[src/rtl/timer_display_driver.sv]
// 3-digit multiplexed 7-seg driver: frame-synchronous digit snapshot, per-slot blanking, pause blink.
// Registered outputs reflect current state (no input-to-output path); no backpressure, free-running scan.
module timer_display_driver #(
    parameter int REFRESH_DIV  = 50000,
    parameter int BLINK_FRAMES = 32
) (
    input  logic       clk,
    input  logic       reset,
    input  logic       count,
    input  logic [3:0] minutes0,
    input  logic [3:0] seconds1,
    input  logic [3:0] seconds0,
    output logic [2:0] an,
    output logic [6:0] seg,
    output logic       dp,
    output logic       frame
);

    localparam int DW = (REFRESH_DIV > 1) ? $clog2(REFRESH_DIV) : 1;
    localparam int BW = (BLINK_FRAMES > 1) ? $clog2(BLINK_FRAMES) : 1;
    localparam logic [DW-1:0] DIV_LAST   = DW'(REFRESH_DIV - 1);
    localparam logic [BW-1:0] BLINK_LAST = BW'(BLINK_FRAMES - 1);

    logic [DW-1:0] div_cnt, div_nxt;
    logic [1:0]    idx, idx_nxt;
    logic [11:0]   snap, snap_nxt;
    logic          blink, blink_nxt;
    logic [BW-1:0] blink_cnt, blink_cnt_nxt;

    logic          frame_end;
    logic          blank_nxt;
    logic [3:0]    digit_nxt;
    logic [2:0]    an_nxt;
    logic [6:0]    seg_nxt;
    logic          dp_nxt;
    logic          frame_nxt;

    function automatic logic [6:0] decode(input logic [3:0] d);
        logic [6:0] s;
        case (d)
            4'd0:    s = 7'h40;
            4'd1:    s = 7'h79;
            4'd2:    s = 7'h24;
            4'd3:    s = 7'h30;
            4'd4:    s = 7'h19;
            4'd5:    s = 7'h12;
            4'd6:    s = 7'h02;
            4'd7:    s = 7'h78;
            4'd8:    s = 7'h00;
            4'd9:    s = 7'h10;
            default: s = 7'h3F;
        endcase
        return s;
    endfunction

    // Next-state of the scan, snapshot and blink machinery.
    always_comb begin
        frame_end     = (idx == 2'd2) && (div_cnt == DIV_LAST);
        div_nxt       = div_cnt + DW'(1);
        idx_nxt       = idx;
        snap_nxt      = snap;
        blink_nxt     = blink;
        blink_cnt_nxt = blink_cnt;

        if (div_cnt == DIV_LAST) begin
            div_nxt = '0;
            idx_nxt = (idx == 2'd2) ? 2'd0 : idx + 2'd1;
        end

        if (frame_end)
            snap_nxt = {minutes0, seconds1, seconds0};

        if (count) begin
            blink_nxt     = 1'b0;
            blink_cnt_nxt = '0;
        end else if (frame_end) begin
            if (blink_cnt == BLINK_LAST) begin
                blink_nxt     = ~blink;
                blink_cnt_nxt = '0;
            end else begin
                blink_cnt_nxt = blink_cnt + BW'(1);
            end
        end
    end

    // Output function evaluated on next state so the registered outputs line up with state.
    always_comb begin
        blank_nxt = (div_nxt == '0) || blink_nxt;
        case (idx_nxt)
            2'd0:    digit_nxt = snap_nxt[3:0];
            2'd1:    digit_nxt = snap_nxt[7:4];
            default: digit_nxt = snap_nxt[11:8];
        endcase
        an_nxt    = 3'b111;
        seg_nxt   = 7'h7F;
        dp_nxt    = 1'b1;
        frame_nxt = (idx_nxt == 2'd2) && (div_nxt == DIV_LAST);
        if (!blank_nxt) begin
            an_nxt  = ~(3'b001 << idx_nxt);
            seg_nxt = decode(digit_nxt);
            dp_nxt  = (idx_nxt != 2'd2);
        end
    end

    always_ff @(posedge clk) begin
        if (reset) begin
            div_cnt   <= '0;
            idx       <= 2'd0;
            snap      <= 12'h000;
            blink     <= 1'b0;
            blink_cnt <= '0;
            an        <= 3'b111;
            seg       <= 7'h7F;
            dp        <= 1'b1;
            frame     <= 1'b0;
        end else begin
            div_cnt   <= div_nxt;
            idx       <= idx_nxt;
            snap      <= snap_nxt;
            blink     <= blink_nxt;
            blink_cnt <= blink_cnt_nxt;
            an        <= an_nxt;
            seg       <= seg_nxt;
            dp        <= dp_nxt;
            frame     <= frame_nxt;
        end
    end

endmodule

[config.mk]
export PLATFORM = asap7
export DESIGN_NAME = timer_display_driver
export DESIGN_NICKNAME = d
export VERILOG_FILES = /design/src/rtl/timer_display_driver.sv
export SDC_FILE = /design/constraint.sdc
export NUM_CORES = 1
export LEC_CHECK = 0
export ABC_CLOCK_PERIOD_IN_PS = 1050
export BUFFER_PORTS_ARGS = -buffer_cell BUFx2_ASAP7_75t_R
export CORE_MARGIN = 2.5
export CORE_UTILIZATION = 50
export CORNER = TC
export CTS_BUF_LIST = BUFx4_ASAP7_75t_R BUFx8_ASAP7_75t_R BUFx16f_ASAP7_75t_R
export CTS_CLUSTER_SIZE = 14
export DETAILED_ROUTE_END_ITERATION = 10
export PLACE_DENSITY = 0.71
export SLEW_MARGIN = 20
export SYNTH_ARGS = -nofsm -noshare
export SYNTH_HDL_FRONTEND = slang
export SYNTH_SLANG_ARGS = --single-unit
[constraint.sdc]
# times in ps, capacitances in fF
create_clock -name clk -period 1050 [get_ports clk]
set_input_delay 210 -clock clk [delete_from_list [all_inputs] [get_ports clk]]
set_output_delay 210 -clock clk [all_outputs]
set_load 0.5 [all_outputs]
# Yosys cells after proc, flatten, opt, wreduce, memory -nomap -nowiden
# Memory sizes are Yosys's and may differ from the RTL's. A register that Yosys moved wholly into a read port is not among the register bits.
# Cells that the tools add are included.
# Widths: inputs -> output; s select.
[totals]
mem_bits_rw = 0
latchBits = 0
rom_bits = 112
register_bits = 41
wordCells = 38
mem_count = 1
[classes]
magnitude_cmp = 0
mux = 9
addsub = 3
bitwise = 2
n_div = 0
mul = 0
shifts = 1
reduce_logical = 7
eq_ne = 7
[memory_table]
columns = ["memory", "words", "word_bits", "read_ports", "rd_clocked_by_memory_dff", "wr", "line", "source"]
rows = [
  ["(no name shown)", 16, 7, 1, 1, 0, "40", "case (d)"],
]
[ops]
columns = ["cell", "count"]
rows = [
  ["$eq 16x16->1 const B", 2],
  ["$add 16x1->16 const B", 1],
  ["$logic_not 16->1", 1],
  ["$mux 16", 1],
  ["$mux 12", 1],
  ["$pmux 4 s2", 1],
  ["$add 5x1->5 const B", 1],
  ["$eq 5x5->1 const B", 1],
  ["$mux 5", 1],
  ["$eq 2x2->1 const B", 2],
  ["$mux 2", 2],
  ["$reduce_or 2->1", 2],
  ["$mux 1", 3],
  ["$not 3->3", 1],
  ["$shl 1x2->3 const A", 1],
  ["$add 2x1->2 const B", 1],
  ["$eq 2x1->1 const B", 1],
  ["$logic_and 1x1->1", 2],
  ["$logic_not 2->1", 1],
  ["$ne 2x2->1 const B", 1],
  ["$logic_or 1x1->1", 1],
  ["$not 1->1", 1],
]

# Logic depth before layout (Yosys ltp)
# Gate-level depths: netlist of the first run.
[logic_depth]
word_depth = 6
depth_mapped = 10

# Worst setup path before layout of the first run
# Ideal clock, no wire load.
[synth_timing]
path_kind = "input to register"
startpoint = "in seconds0[2]"
endpoint = "reg seg[3]"
slack_ps = 628.5
cell_stages = 8
path_buffers = 1
arrival_ps = 414.6
path_cell_list = "AND2x2 AO21x1 AO22x1 OR3x1 BUFx6f OR2x2 AO32x1 OR4x1"
[synth_between]
elab_chain_len = 2
[synth_rtl]
columns = ["item", "line", "source"]
rows = [
  ["start: declaration", "12", "input logic [3:0] seconds0,"],
  ["$mux 12", "70", "if (frame_end)"],
  ["$pmux 4 s2", "89", "case (idx_nxt)"],
  ["end: declaration", "14", "output logic [6:0] seg,"],
]
# No other way between the ends.
# A chain may end at the register's enable or synchronous reset.

# Worst setup path in the final report of the first run
[layout_timing]
startpoint = "reg idx[1]"
endpoint = "reg blink_cnt[4]"
[layout_between]
elab_chain_len = 2
[layout_rtl]
columns = ["item", "line", "source"]
rows = [
  ["start: declaration", "25", "logic [1:0] idx, idx_nxt;"],
  ["start signal: assignment", "118", "idx <= idx_nxt;"],
  ["$eq 2x2->1", "58", "frame_end = (idx == 2'd2) && (div_cnt == DIV_LAST);"],
  ["$logic_and 1x1->1", "58", ""],
  ["end signal: assignment", "121", "blink_cnt <= blink_cnt_nxt;"],
  ["end: declaration", "28", "logic [BW-1:0] blink_cnt, blink_cnt_nxt;"],
]
# No other way between the ends.

==> impl_summary.txt, run 1 <==
----------------------------------------------------
[Place]
  Placer's final routability congestion estimate ... 0.524
  Setup slack after placement ... slightly below 600 ps
  Detailed placement HPWL ... between 400 and 500 um
  Number of I/O port buffers ... 26

[Synth]
  Async S/R FF share, synth ... 0
  Syn Nets ... 303
  Number of distinct library cell variants in the gate-level netlist after synthesis ... 35
  Synth area leaders ... DFFHQNx1_ASAP7_75t_R (39%), AND2x2_ASAP7_75t_R (8.1%), AO21x1_ASAP7_75t_R (6.9%)
  Fraction of synthesized cell area taken by the top area cell type ... 0.385
  Post-synth top area cell ... DFFHQNx1_ASAP7_75t_R
  Most common flop cell mapped by yosys ... DFFHQNx1_ASAP7_75t_R
  Synthesized area per cell ... 0.124 um2
  Cell area after technology mapping ... 35.6 um2
  Synthesized flop and latch total ... 47
  Warnings from Yosys ... 1
  Number of standard cells after synthesis ... 288
  Sequential fraction of the synthesis area ... 0.385

[Routing]
  Wire length on M4 ... between 30 and 40 um
  WL per Instance ... 1.65 um
  M3 routed wirelength ... 270 um
  Number of nets with antenna violations after routing ... 0
  Via count ... 2,334
  Sum of routed wire segments on M2 ... between 200 and 300 um
  Drt pass-1 iters ... 4
  Vias per cell ... 6.29
  Detailed-route DRC error count ... 0
  Detailed-route wire length ... 612 um
  Iteration-0 DRC count of the detailed router ... 64

[Setup path]
  List of cells traversed by the critical path ... INVx1 > AND5x1 > NAND2x1 > OR4x1 > OR2x2 > XNOR2x2 > AND2x2
  Maximum cell stage delay along the critical path ... 99 ps
  Data arrival time of the worst path ... 480 ps
  Data required time at the worst endpoint ... 1097 ps
  Largest fanout of any net on the critical path ... 15
  Sum of buffers and inverters on the critical path ... 1
  Critical path class ... reg -> reg
  Critical-path top delay cell ... DFFHQNx1_ASAP7_75t_R
  Category of cells accounting for the largest share of critical-path delay ... simple AND/OR/NAND/NOR gates
  Launching element type of the critical path ... flop
  Endpoint type of the worst setup path ... flop

[Die]
  Initial standard-cell utilization of the core ... 0.525
  Die height ... about 13 um
  Die Width ... 13.4 um
  CORE AREA ... slightly below 70 um2
  Total I/O pin count ... 27
  Cell Rows ... 30
  Die footprint ... 181 um2

[STA]
  Worst hold slack ... 66.3 ps
  Final count of hold timing violations ... 0
  Headroom to the max-slew limit ... 0.516
  PnR worst setup slack ... roughly 620 ps
  RSZ-0062 raised after global routing ... false
  Worst Skew ... 3.42 ps
  Transition at the pin with the smallest max-transition slack ... around 150 ps
  Setup TNS ... 0 ps
  Final cycle utilization of the critical path ... 0.413
  Total count of max-transition violations in the final report ... 0
  Number of setup violations in the final report ... 0
  Min Clock Period, post-route ... 433 ps
  Fmax ... 2310 MHz

[Power and ir drop]
  Worst IR Drop VDD ... 0.469 mV
  Leakage power ... 0.0377 uW
  P per Cell Area ... around 2200 nW/um2

[Clocking]
  Root Buffer ... BUFx4_ASAP7_75t_R
  Clk sinks ... 47
  TritonCTS Buffers ... 5
  Clock tree from TritonCTS ... built
  Postcts setup bufs ... 0
  Clock latency at the later pin of the worst-skew pair ... 58 ps
  Clock slew seen by the registers of the worst setup and hold paths ... 25 ps
  Quantity of gates resized following cts ... 0
  Maximum buffer depth of the clock tree ... 2
  Quantity of hold-fixing buffers added after cts ... 0
  H-tree depth ... 2

[Global routing]
  Vias in the first global route ... 2,188
  Largest net degree at the start of global routing ... 25
  Total routing resource utilization after global routing ... 0.0416
  Global-route wire length before repair ... 1000 um
  Remaining global-route overflow ... 0

[Finish]
  Number of nets in the layout ... 326
  Number of inserted diodes ... 0
  Share of layout cells above drive strength 1 ... 0.338
  Most common cell after layout, fill and taps aside ... DFFHQNx1_ASAP7_75t_R
  Most frequent cells in the layout ... DFFHQNx1_ASAP7_75t_R (47), INVx1_ASAP7_75t_R (36), AND2x2_ASAP7_75t_R (33)
  Area growth, synth to finish ... 10.0%

[Run]
  Number of maximum-capacitance constraint violations ... 0

[Status]
  Status ... finished, final reports clean

[Min path]
  Worst Hold Class ... reg -> reg

----------------------------------------------------
final timing paths:
kind | start | to | slack [ps] | cells after the start
worst max-delay path | idx[1] | blink_cnt[4] | 617 | 7
worst min-delay path | div_cnt[13] | div_cnt[13] | 66 | 1
worst max register to register | idx[1] | blink_cnt[4] | 617 | 7
worst min register to register | div_cnt[13] | div_cnt[13] | 66 | 1
worst register-to-register path: cells and delay by family (launching register included):
kind	cells	stage delay, ps
flops	1	99
buf+inv	1	51
simple gates	5	245
xor+xnor	1	29
power breakdown:
| group | total (uW) | switching (uW) | internal [uW] |
|---|---|---|---|
| Combinational | 4.41 | 1.84 | 2.54 |
| Sequential | 53.6 | 0.593 | 53.0 |
| Clock | 28.3 | 16.2 | 12.1 |
| Total | 86.3 | 18.6 | 67.6 |
state kept, by name (all words and copies together) (netlist names):
register   count
div_cnt       16
blink          1
blink_cnt      5
idx            2
seg            7
frame          1
an             3
snap          12
kinds of logic (layout without fill, tap and decap cells):
group           after synthesis  in the layout  share of synthesized area
buf+inv                      47             70                     0.0688
simple gates                131            131                      0.347
xor+xnor                     10             10                     0.0451
compound gates               53             53                      0.154
flops                        47             47                      0.385
per-stage QoR:
| step | total power, uW | instance area, um2 | cells | utilization |
|---|---|---|---|---|
| final | 86.3 | 39.2 | 371 | 0.578 |
| after global routing | 88.2 | 39.2 | 371 | 0.578 |
| after CTS | 86.7 | 39.2 | 371 | 0.578 |
| after detailed placement | 60.3 | 38.4 | 364 | 0.567 |
| after global placement | 60.3 | 38.4 | 364 | 0.567 |
| after floorplan | 58.6 | 35.6 | 288 | - |
cell type report:
type	instances	area, um2
flip-flops and latches	47	13.7
multi-input cells	194	19.4
inverters	37	1.63
repair buffers	26	1.90
well taps	60	1.75
fillers	364	28.6
clock buffers	6	0.685
clock inverters	1	0.0583
synth_stat cells (all sizes together) (2+ instances only):
cell type / number
DFFHQN: 47
INV: 37
AND2: 33
AO21: 30
AND3: 25
NAND2: 16
NOR2: 14
OR2: 13
BUF: 10
OR3: 9
OA21: 8
AND4: 6
OR4: 6
XNOR2: 6
OAI21: 4
OR5: 4
XOR2: 4
AND5: 3
AO22: 3
AO32: 2
metal layers:
layer | part of all wire | track usage | vias up
M3 | 0.44 | 0.0756 | 92
M1 | - | - | 1008
M2 | 0.45 | 0.100 | 1218
M7 | 0 | 0 | -
M4 | 0.064 | 0.00923 | 16
M6 | 0 | 0 | 0
M5 | 0.038 | 0.0172 | 0
Power figures use the tool's default switching activity.
==> run 2, diff against run 1 <==
--- a/config.mk
+++ b/config.mk
@@ -5,7 +5,7 @@
 export SDC_FILE = /design/constraint.sdc
 export NUM_CORES = 1
 export LEC_CHECK = 0
-export ABC_CLOCK_PERIOD_IN_PS = 1050
+export ABC_CLOCK_PERIOD_IN_PS = 364
 export BUFFER_PORTS_ARGS = -buffer_cell BUFx2_ASAP7_75t_R
 export CORE_MARGIN = 2.5
 export CORE_UTILIZATION = 50
@@ -13,7 +13,7 @@
 export CTS_BUF_LIST = BUFx4_ASAP7_75t_R BUFx8_ASAP7_75t_R BUFx16f_ASAP7_75t_R
 export CTS_CLUSTER_SIZE = 14
 export DETAILED_ROUTE_END_ITERATION = 10
-export PLACE_DENSITY = 0.71
+export PLACE_DENSITY = 0.74
 export SLEW_MARGIN = 20
 export SYNTH_ARGS = -nofsm -noshare
 export SYNTH_HDL_FRONTEND = slang
==> constraint.sdc (replaced) <==
# times in ps, capacitances in fF
create_clock -name clk -period 364 [get_ports clk]
set_input_delay 72.8 -clock clk [delete_from_list [all_inputs] [get_ports clk]]
set_output_delay 72.8 -clock clk [all_outputs]
set_load 0.5 [all_outputs]
==> run 2 against run 1 <==
- die area did not move
- non-clock buffer count rose by 28
- cell count rose by 7.8%
- routed wire length rose by 2.5%
- clock-buffer cell count did not move
- sequential power rose to 2.9 times the previous value
- critical endpoint is now seg[3]
- highest routed layer unchanged
==> impl_summary.txt, run 2 (same netlist as run 1, synthesis figures left out) <==
----------------------------------------------------
[Die]
  Cell Rows ... 30 (unchanged)
  CORE AREA ... 67.8 um2 (unchanged)
  Initial standard-cell utilization of the core ... 0.525 (unchanged)
  Die height ... 13.4 um (unchanged)
  Total I/O pin count ... 27 (unchanged)
  Die Width ... 13.4 um (unchanged)
  Die footprint ... 181 um2 (unchanged)

[Global routing]
  Vias in the first global route ... 2,335 (was 2,188)
  Total routing resource utilization after global routing ... 0.0426 (was 0.0416)
  Largest net degree at the start of global routing ... 24 (was 25)
  GRT Max-Usage Layer ... M2 (unchanged)
  Global-route wire length before repair ... 1030 um (was 1000 um)
  M3 Track Usage GR ... 0.0793 (was 0.0756)
  GR Util M4 ... 0.0119 (was 0.00923)
  Global-route track usage on M2 ... 0.0992 (was 0.100)
  Remaining global-route overflow ... 0 (unchanged)

[Finish]
  Most common cell after layout, fill and taps aside ... DFFHQNx1_ASAP7_75t_R (unchanged)
  Area growth, synth to finish ... 18.2% (was 10.0%)
  Largest registers ... div_cnt (16), snap (12), seg (7) (unchanged)
  Final-layout fill cell count ... 365 (was 364)
  Number of nets in the layout ... 354 (was 326)
  Share of layout cells above drive strength 1 ... 0.406 (was 0.338)
  Most frequent cells in the layout ... DFFHQNx1_ASAP7_75t_R (47), INVx1_ASAP7_75t_R (36), AND2x2_ASAP7_75t_R (32) (was DFFHQNx1_ASAP7_75t_R (47), INVx1_ASAP7_75t_R (36), AND2x2_ASAP7_75t_R (33))
  Final Non-Filler Cells ... 400 (was 371)
  Most flop-heavy register ... div_cnt (unchanged)
  Max reg flops ... 16 (unchanged)
  Number of inserted diodes ... 0 (unchanged)

[Place]
  Detailed placement HPWL ... 492 um (was 463 um)
  Placer's final routability congestion estimate ... 0.543 (was 0.524)
  Placed instance count ... 389 (was 364)
  Number of I/O port buffers ... 26 (unchanged)

[STA]
  Worst hold slack ... 31.4 ps (was 66.3 ps)
  Final count of hold timing violations ... 0 (unchanged)
  Setup TNS ... 0 ps (unchanged)
  Min Clock Period, post-route ... 360 ps (was 433 ps)
  Transition at the pin with the smallest max-transition slack ... 79.0 ps (was 155 ps)
  Number of setup violations in the final report ... 0 (unchanged)
  Fmax ... 2780 MHz (was 2310 MHz)
  RSZ-0062 raised after global routing ... true (was false)
  Total count of max-transition violations in the final report ... 0 (unchanged)
  Headroom to the max-slew limit ... 0.753 (was 0.516)
  Final cycle utilization of the critical path ... 0.990 (was 0.413)
  Worst Skew ... 3.72 ps (was 3.42 ps)

[Routing]
  Detailed-route wire length ... 627 um (was 612 um)
  Number of nets with antenna violations after routing ... 0 (unchanged)
  WL per Instance ... 1.57 um (was 1.65 um)
  Iteration-0 DRC count of the detailed router ... 60 (was 64)
  Via count ... 2,486 (was 2,334)
  Detailed-route DRC error count ... 0 (unchanged)
  Drt pass-1 iters ... 3 (was 4)
  Vias per cell ... 6.22 (was 6.29)

[Setup path]
  Largest fanout of any net on the critical path ... 6 (was 15)
  Launching element type of the critical path ... flop (unchanged)
  Data arrival time of the worst path ... 416 ps (was 480 ps)
  Data required time at the worst endpoint ... 420 ps (was 1097 ps)
  Critical path class ... reg -> reg (unchanged)
  Endpoint type of the worst setup path ... flop (unchanged)

[Power and ir drop]
  Worst IR Drop VDD ... 1.86 mV (was 0.469 mV)
  P per Cell Area ... 6040 nW/um2 (was 2200 nW/um2)
  Leakage power ... 0.0439 uW (was 0.0377 uW)

[Clocking]
  Clk sinks ... 47 (unchanged)
  Clock latency at the later pin of the worst-skew pair ... 58 ps (about the same)
  H-tree depth ... 2 (unchanged)
  TritonCTS Buffers ... 5 (unchanged)
  Clock slew seen by the registers of the worst setup and hold paths ... 26 ps (was 25 ps)
  Maximum buffer depth of the clock tree ... 2 (unchanged)
  Root Buffer ... BUFx4_ASAP7_75t_R (unchanged)
  Clock tree from TritonCTS ... built (unchanged)

[Status]
  Status ... finished, final reports clean (unchanged)

[Run]
  Number of maximum-capacitance constraint violations ... 0 (unchanged)

[Min path]
  Worst Hold Class ... in -> reg (was reg -> reg)

----------------------------------------------------
run 2: worst paths after layout:
check	start	endpoint	slack [ps]	depth (start not counted)
setup / recovery	div_cnt[12]	seg[3]	4	9
hold / removal	reset	blink	31	2
setup reg to reg	div_cnt[12]	seg[3]	4	9
hold reg to reg	blink_cnt[3]	blink_cnt[3]	71	2
run 2: power by group:
part | internal, uW | switching [uW] | total [uW]
Combinational | 8.47 | 6.58 | 15.1
Clock | 36.0 | 49.1 | 85.1
Sequential | 153 | 0.913 | 154
Total | 197 | 56.6 | 254
run 2: timing repair:
action / in CTS / in global routing
setup buffers: 3 / 0
gates resized for setup: 0 / 4
pin swaps: 0 / 4
setup endpoints to repair: 1 / 6
hold buffers: 0 / 0
run 2: worst max-delay path: stages (launching register included):
cell                  delay (ps)
DFFHQNx1_ASAP7_75t_R          65
AND4x1_ASAP7_75t_R            37
AND5x2_ASAP7_75t_R            44
BUFx3_ASAP7_75t_R             23
NAND2x1_ASAP7_75t_R           20
OA21x2_ASAP7_75t_R            26
OR3x2_ASAP7_75t_R             44
OR2x2_ASAP7_75t_R             30
AO32x1_ASAP7_75t_R            31
OR4x1_ASAP7_75t_R             37
run 2: stage by stage:
| step | worst slack [ps] | total power [uW] | cell area, um2 | util |
|---|---|---|---|---|
| floorplan | -18.0 | 169 | 35.7 | - |
| global placement | 5.36 | 175 | 40.7 | 0.601 |
| detailed placement | 0.440 | 176 | 40.7 | 0.601 |
| CTS | 2.68 | 256 | 41.8 | 0.617 |
| global route | -0.733 | 261 | 42.1 | 0.620 |
| finish | 3.67 | 254 | 42.1 | 0.620 |
run 2: area by class of cell:
cell class                 count  area, um2  area share
clock inverter                 2      0.131     0.00312
inverter                      37       1.63      0.0388
timing repair buffer          54       4.40       0.105
sequential                    47       13.7       0.326
clock buffer                   6      0.685      0.0163
tap                           60       1.75      0.0416
multi-input combinational    194       19.8       0.470
run 2: per-layer routing:
| metal | routed length, um | vias to the layer above | part of all wire |
|---|---|---|---|
| M1 | - | 1065 | - |
| M4 | 41 | 23 | 0.065 |
| M2 | 278 | 1304 | 0.44 |
| M7 | 0 | - | 0 |
| M3 | 278 | 94 | 0.44 |
| M6 | 0 | 0 | 0 |
| M5 | 28 | 0 | 0.045 |
==> run 3, diff against run 2 <==
--- a/config.mk
+++ b/config.mk
@@ -8,12 +8,11 @@
 export ABC_CLOCK_PERIOD_IN_PS = 364
 export BUFFER_PORTS_ARGS = -buffer_cell BUFx2_ASAP7_75t_R
 export CORE_MARGIN = 2.5
-export CORE_UTILIZATION = 50
+export CORE_UTILIZATION = 53
 export CORNER = TC
-export CTS_BUF_LIST = BUFx4_ASAP7_75t_R BUFx8_ASAP7_75t_R BUFx16f_ASAP7_75t_R
 export CTS_CLUSTER_SIZE = 14
 export DETAILED_ROUTE_END_ITERATION = 10
-export PLACE_DENSITY = 0.74
+export PLACE_DENSITY = 0.77
 export SLEW_MARGIN = 20
 export SYNTH_ARGS = -nofsm -noshare
 export SYNTH_HDL_FRONTEND = slang
==> run 3 against run 2 <==
- via count is 2.7% higher
- fmax is 0.28% lower
- clock skew is 1.9 ps higher
- sequential share of layout area is 0.11 points lower
- setup slack worse by 1.0 ps
- flip-flop and latch count stayed put
- global-route usage is 0.20 points higher
- combinational power is 6% higher
- cell area is 0.35% higher
==> impl_summary.txt, run 3 (same netlist as run 1, synthesis figures left out) <==
----------------------------------------------------
[Status]
  Status ... finished, final reports clean (unchanged)

[Die]
  CORE AREA ... 63.8 um2 (was 67.8 um2)
  Die Width ... 13.2 um (was 13.4 um)
  Die height ... 13.2 um (was 13.4 um)
  Initial standard-cell utilization of the core ... 0.557 (was 0.525)
  Total I/O pin count ... 27 (unchanged)
  Cell Rows ... 29 (was 30)
  Die footprint ... 174 um2 (was 181 um2)

[Routing]
  WL per Instance ... 1.61 um (was 1.57 um)
  Detailed-route DRC error count ... 0 (unchanged)
  Vias per cell ... 6.37 (was 6.22)
  Number of nets with antenna violations after routing ... 0 (unchanged)
  Detailed-route wire length ... 646 um (was 627 um)
  Drt pass-1 iters ... 4 (was 3)
  Iteration-0 DRC count of the detailed router ... 44 (was 60)
  Via count ... 2,554 (was 2,486)

[STA]
  Final count of hold timing violations ... 0 (unchanged)
  Worst Skew ... 5.65 ps (was 3.72 ps)
  Min Clock Period, post-route ... 361 ps (was 360 ps)
  Total count of max-transition violations in the final report ... 0 (unchanged)
  Fmax ... 2770 MHz (was 2780 MHz)
  Headroom to the max-slew limit ... 0.760 (was 0.753)
  Setup TNS ... 0 ps (unchanged)
  Final cycle utilization of the critical path ... 0.993 (was 0.990)
  RSZ-0062 raised after global routing ... true (unchanged)
  Transition at the pin with the smallest max-transition slack ... 76.9 ps (was 79.0 ps)
  Number of setup violations in the final report ... 0 (unchanged)

[Clocking]
  Clock latency at the later pin of the worst-skew pair ... 56 ps (was 58 ps)
  Clock slew seen by the registers of the worst setup and hold paths ... 40 ps (was 26 ps)
  H-tree depth ... 2 (unchanged)
  Quantity of hold-fixing buffers added after cts ... 0 (unchanged)
  Clock tree from TritonCTS ... built (unchanged)
  Maximum buffer depth of the clock tree ... 2 (unchanged)
  Clk sinks ... 47 (unchanged)
  Root Buffer ... BUFx2_ASAP7_75t_R (was BUFx4_ASAP7_75t_R)
  TritonCTS Buffers ... 5 (unchanged)

[Global routing]
  Largest net degree at the start of global routing ... 24 (unchanged)
  Remaining global-route overflow ... 0 (unchanged)
  Vias in the first global route ... 2,374 (was 2,335)
  Global-route wire length before repair ... 1060 um (was 1030 um)
  Total routing resource utilization after global routing ... 0.0446 (was 0.0426)

[Power and ir drop]
  Leakage power ... 0.0443 uW (was 0.0439 uW)
  Worst IR Drop VDD ... 1.69 mV (was 1.86 mV)
  P per Cell Area ... 5830 nW/um2 (was 6040 nW/um2)

[Finish]
  Number of inserted diodes ... 0 (unchanged)
  Area growth, synth to finish ... 18.6% (was 18.2%)
  Share of layout cells above drive strength 1 ... 0.408 (was 0.406)
  Max reg flops ... 16 (unchanged)
  Post-route core utilization ... 0.661 (was 0.620)
  Number of nets in the layout ... 358 (was 354)
  Most common cell after layout, fill and taps aside ... DFFHQNx1_ASAP7_75t_R (unchanged)
  Most frequent cells in the layout ... DFFHQNx1_ASAP7_75t_R (47), INVx1_ASAP7_75t_R (36), AND2x2_ASAP7_75t_R (33) (was DFFHQNx1_ASAP7_75t_R (47), INVx1_ASAP7_75t_R (36), AND2x2_ASAP7_75t_R (32))
  Most flop-heavy register ... div_cnt (unchanged)
  Largest registers ... div_cnt (16), snap (12), seg (7) (unchanged)

[Place]
  Placer's final routability congestion estimate ... 0.544 (was 0.543)
  Detailed placement HPWL ... 505 um (was 492 um)
  Number of I/O port buffers ... 26 (unchanged)

[Setup path]
  Maximum cell stage delay along the critical path ... 68 ps (was 65 ps)
  Critical-path top delay cell ... DFFHQNx1_ASAP7_75t_R (unchanged)
  Reg-to-reg critical path startpoint ... div_cnt[13] (was div_cnt[12])
  Critical path class ... reg -> reg (unchanged)
  List of cells traversed by the critical path ... AND4x1 > AND5x2 > AOI211x1 > AO22x1 > OR3x2 > OR2x2 > AO32x1 > OR4x1 (was AND4x1 > AND5x2 > BUFx3 > NAND2x1 > OA21x2 > OR3x2 > OR2x2 > AO32x1 > OR4x1)
  Worst setup path startpoint ... div_cnt[13] (was div_cnt[12])
  Data required time at the worst endpoint ... 419 ps (was 420 ps)
  Data arrival time of the worst path ... 417 ps (was 416 ps)
  Endpoint type of the worst setup path ... flop (unchanged)
  Launching element type of the critical path ... flop (unchanged)
  Largest fanout of any net on the critical path ... 5 (was 6)

[Min path]
  Worst Hold Class ... in -> reg (unchanged)
  Hold Path Origin ... reset (unchanged)

[Run]
  Number of maximum-capacitance constraint violations ... 0 (unchanged)

----------------------------------------------------
==> run 3: cell type report <==
class                           count  area, um2
Inverter                           37       1.63
Tap cell                           58       1.69
Timing Repair Buffer               58       4.81
Multi-Input combinational cell    194       19.7
Clock buffer                        7      0.685
Fill cell                         351       21.6
Sequential cell                    47       13.7
==> run 3: layer usage <==
metal,global-route usage,wire length [um],share of wire
M5,0.0176,27,0.042
M6,0,0,0
M4,0.0112,46,0.071
M3,0.0854,299,0.46
M7,0,0,0
M2,0.102,273,0.42
==> run 3: worst paths after layout <==
kind                                endpoint  slack (ps)  depth (start not counted)
worst max-delay path                  seg[3]           3                          8
worst min register to register  blink_cnt[2]          70                          2
worst max register to register        seg[3]           3                          8
worst min-delay path                   blink          29                          2
==> run 3: per-stage QoR <==
| step | instances | worst slack (ps) | power (uW) | instance area [um2] | hold slack [ps] |
|---|---|---|---|---|---|
| 2_1_floorplan | 288 | -18.0 | 169 | 35.7 | 61.5 |
| 3_3_place_gp | 388 | 4.17 | 175 | 40.8 | 69.0 |
| 3_5_place_dp | 388 | -8.98 | 175 | 40.8 | 69.7 |
| 4_1_cts | 398 | 0.0621 | 245 | 41.9 | 30.1 |
| 5_1_grt | 401 | -5.76 | 252 | 42.2 | 28.1 |
| 6_report | 401 | 2.66 | 246 | 42.2 | 29.2 |
==> run 3: power breakdown <==
part | leakage (uW) | internal (uW) | total [uW] | switching, uW
logic | 0.0332 | 9.33 | 16.0 | 6.65
registers | 0.0103 | 152 | 153 | 1.02
clock network | 0.000784 | 30.6 | 76.8 | 46.2
total | 0.0443 | 192 | 246 | 53.9
==> run 3: repair_timing <==
action                                  CTS  global route
endpoints found under the setup margin    3             3
gates resized for setup                   2             0
pin swaps                                 5             7
setup buffers                             3             3
endpoints found under the hold margin     0             0
==> run 3: worst max-delay path, delay by kind of cell, from the launching register on <==
family	cells	cell delay [ps]
DFF	1	68
AOI/OAI and AO/OA	3	107
and+or+nand+nor	5	184
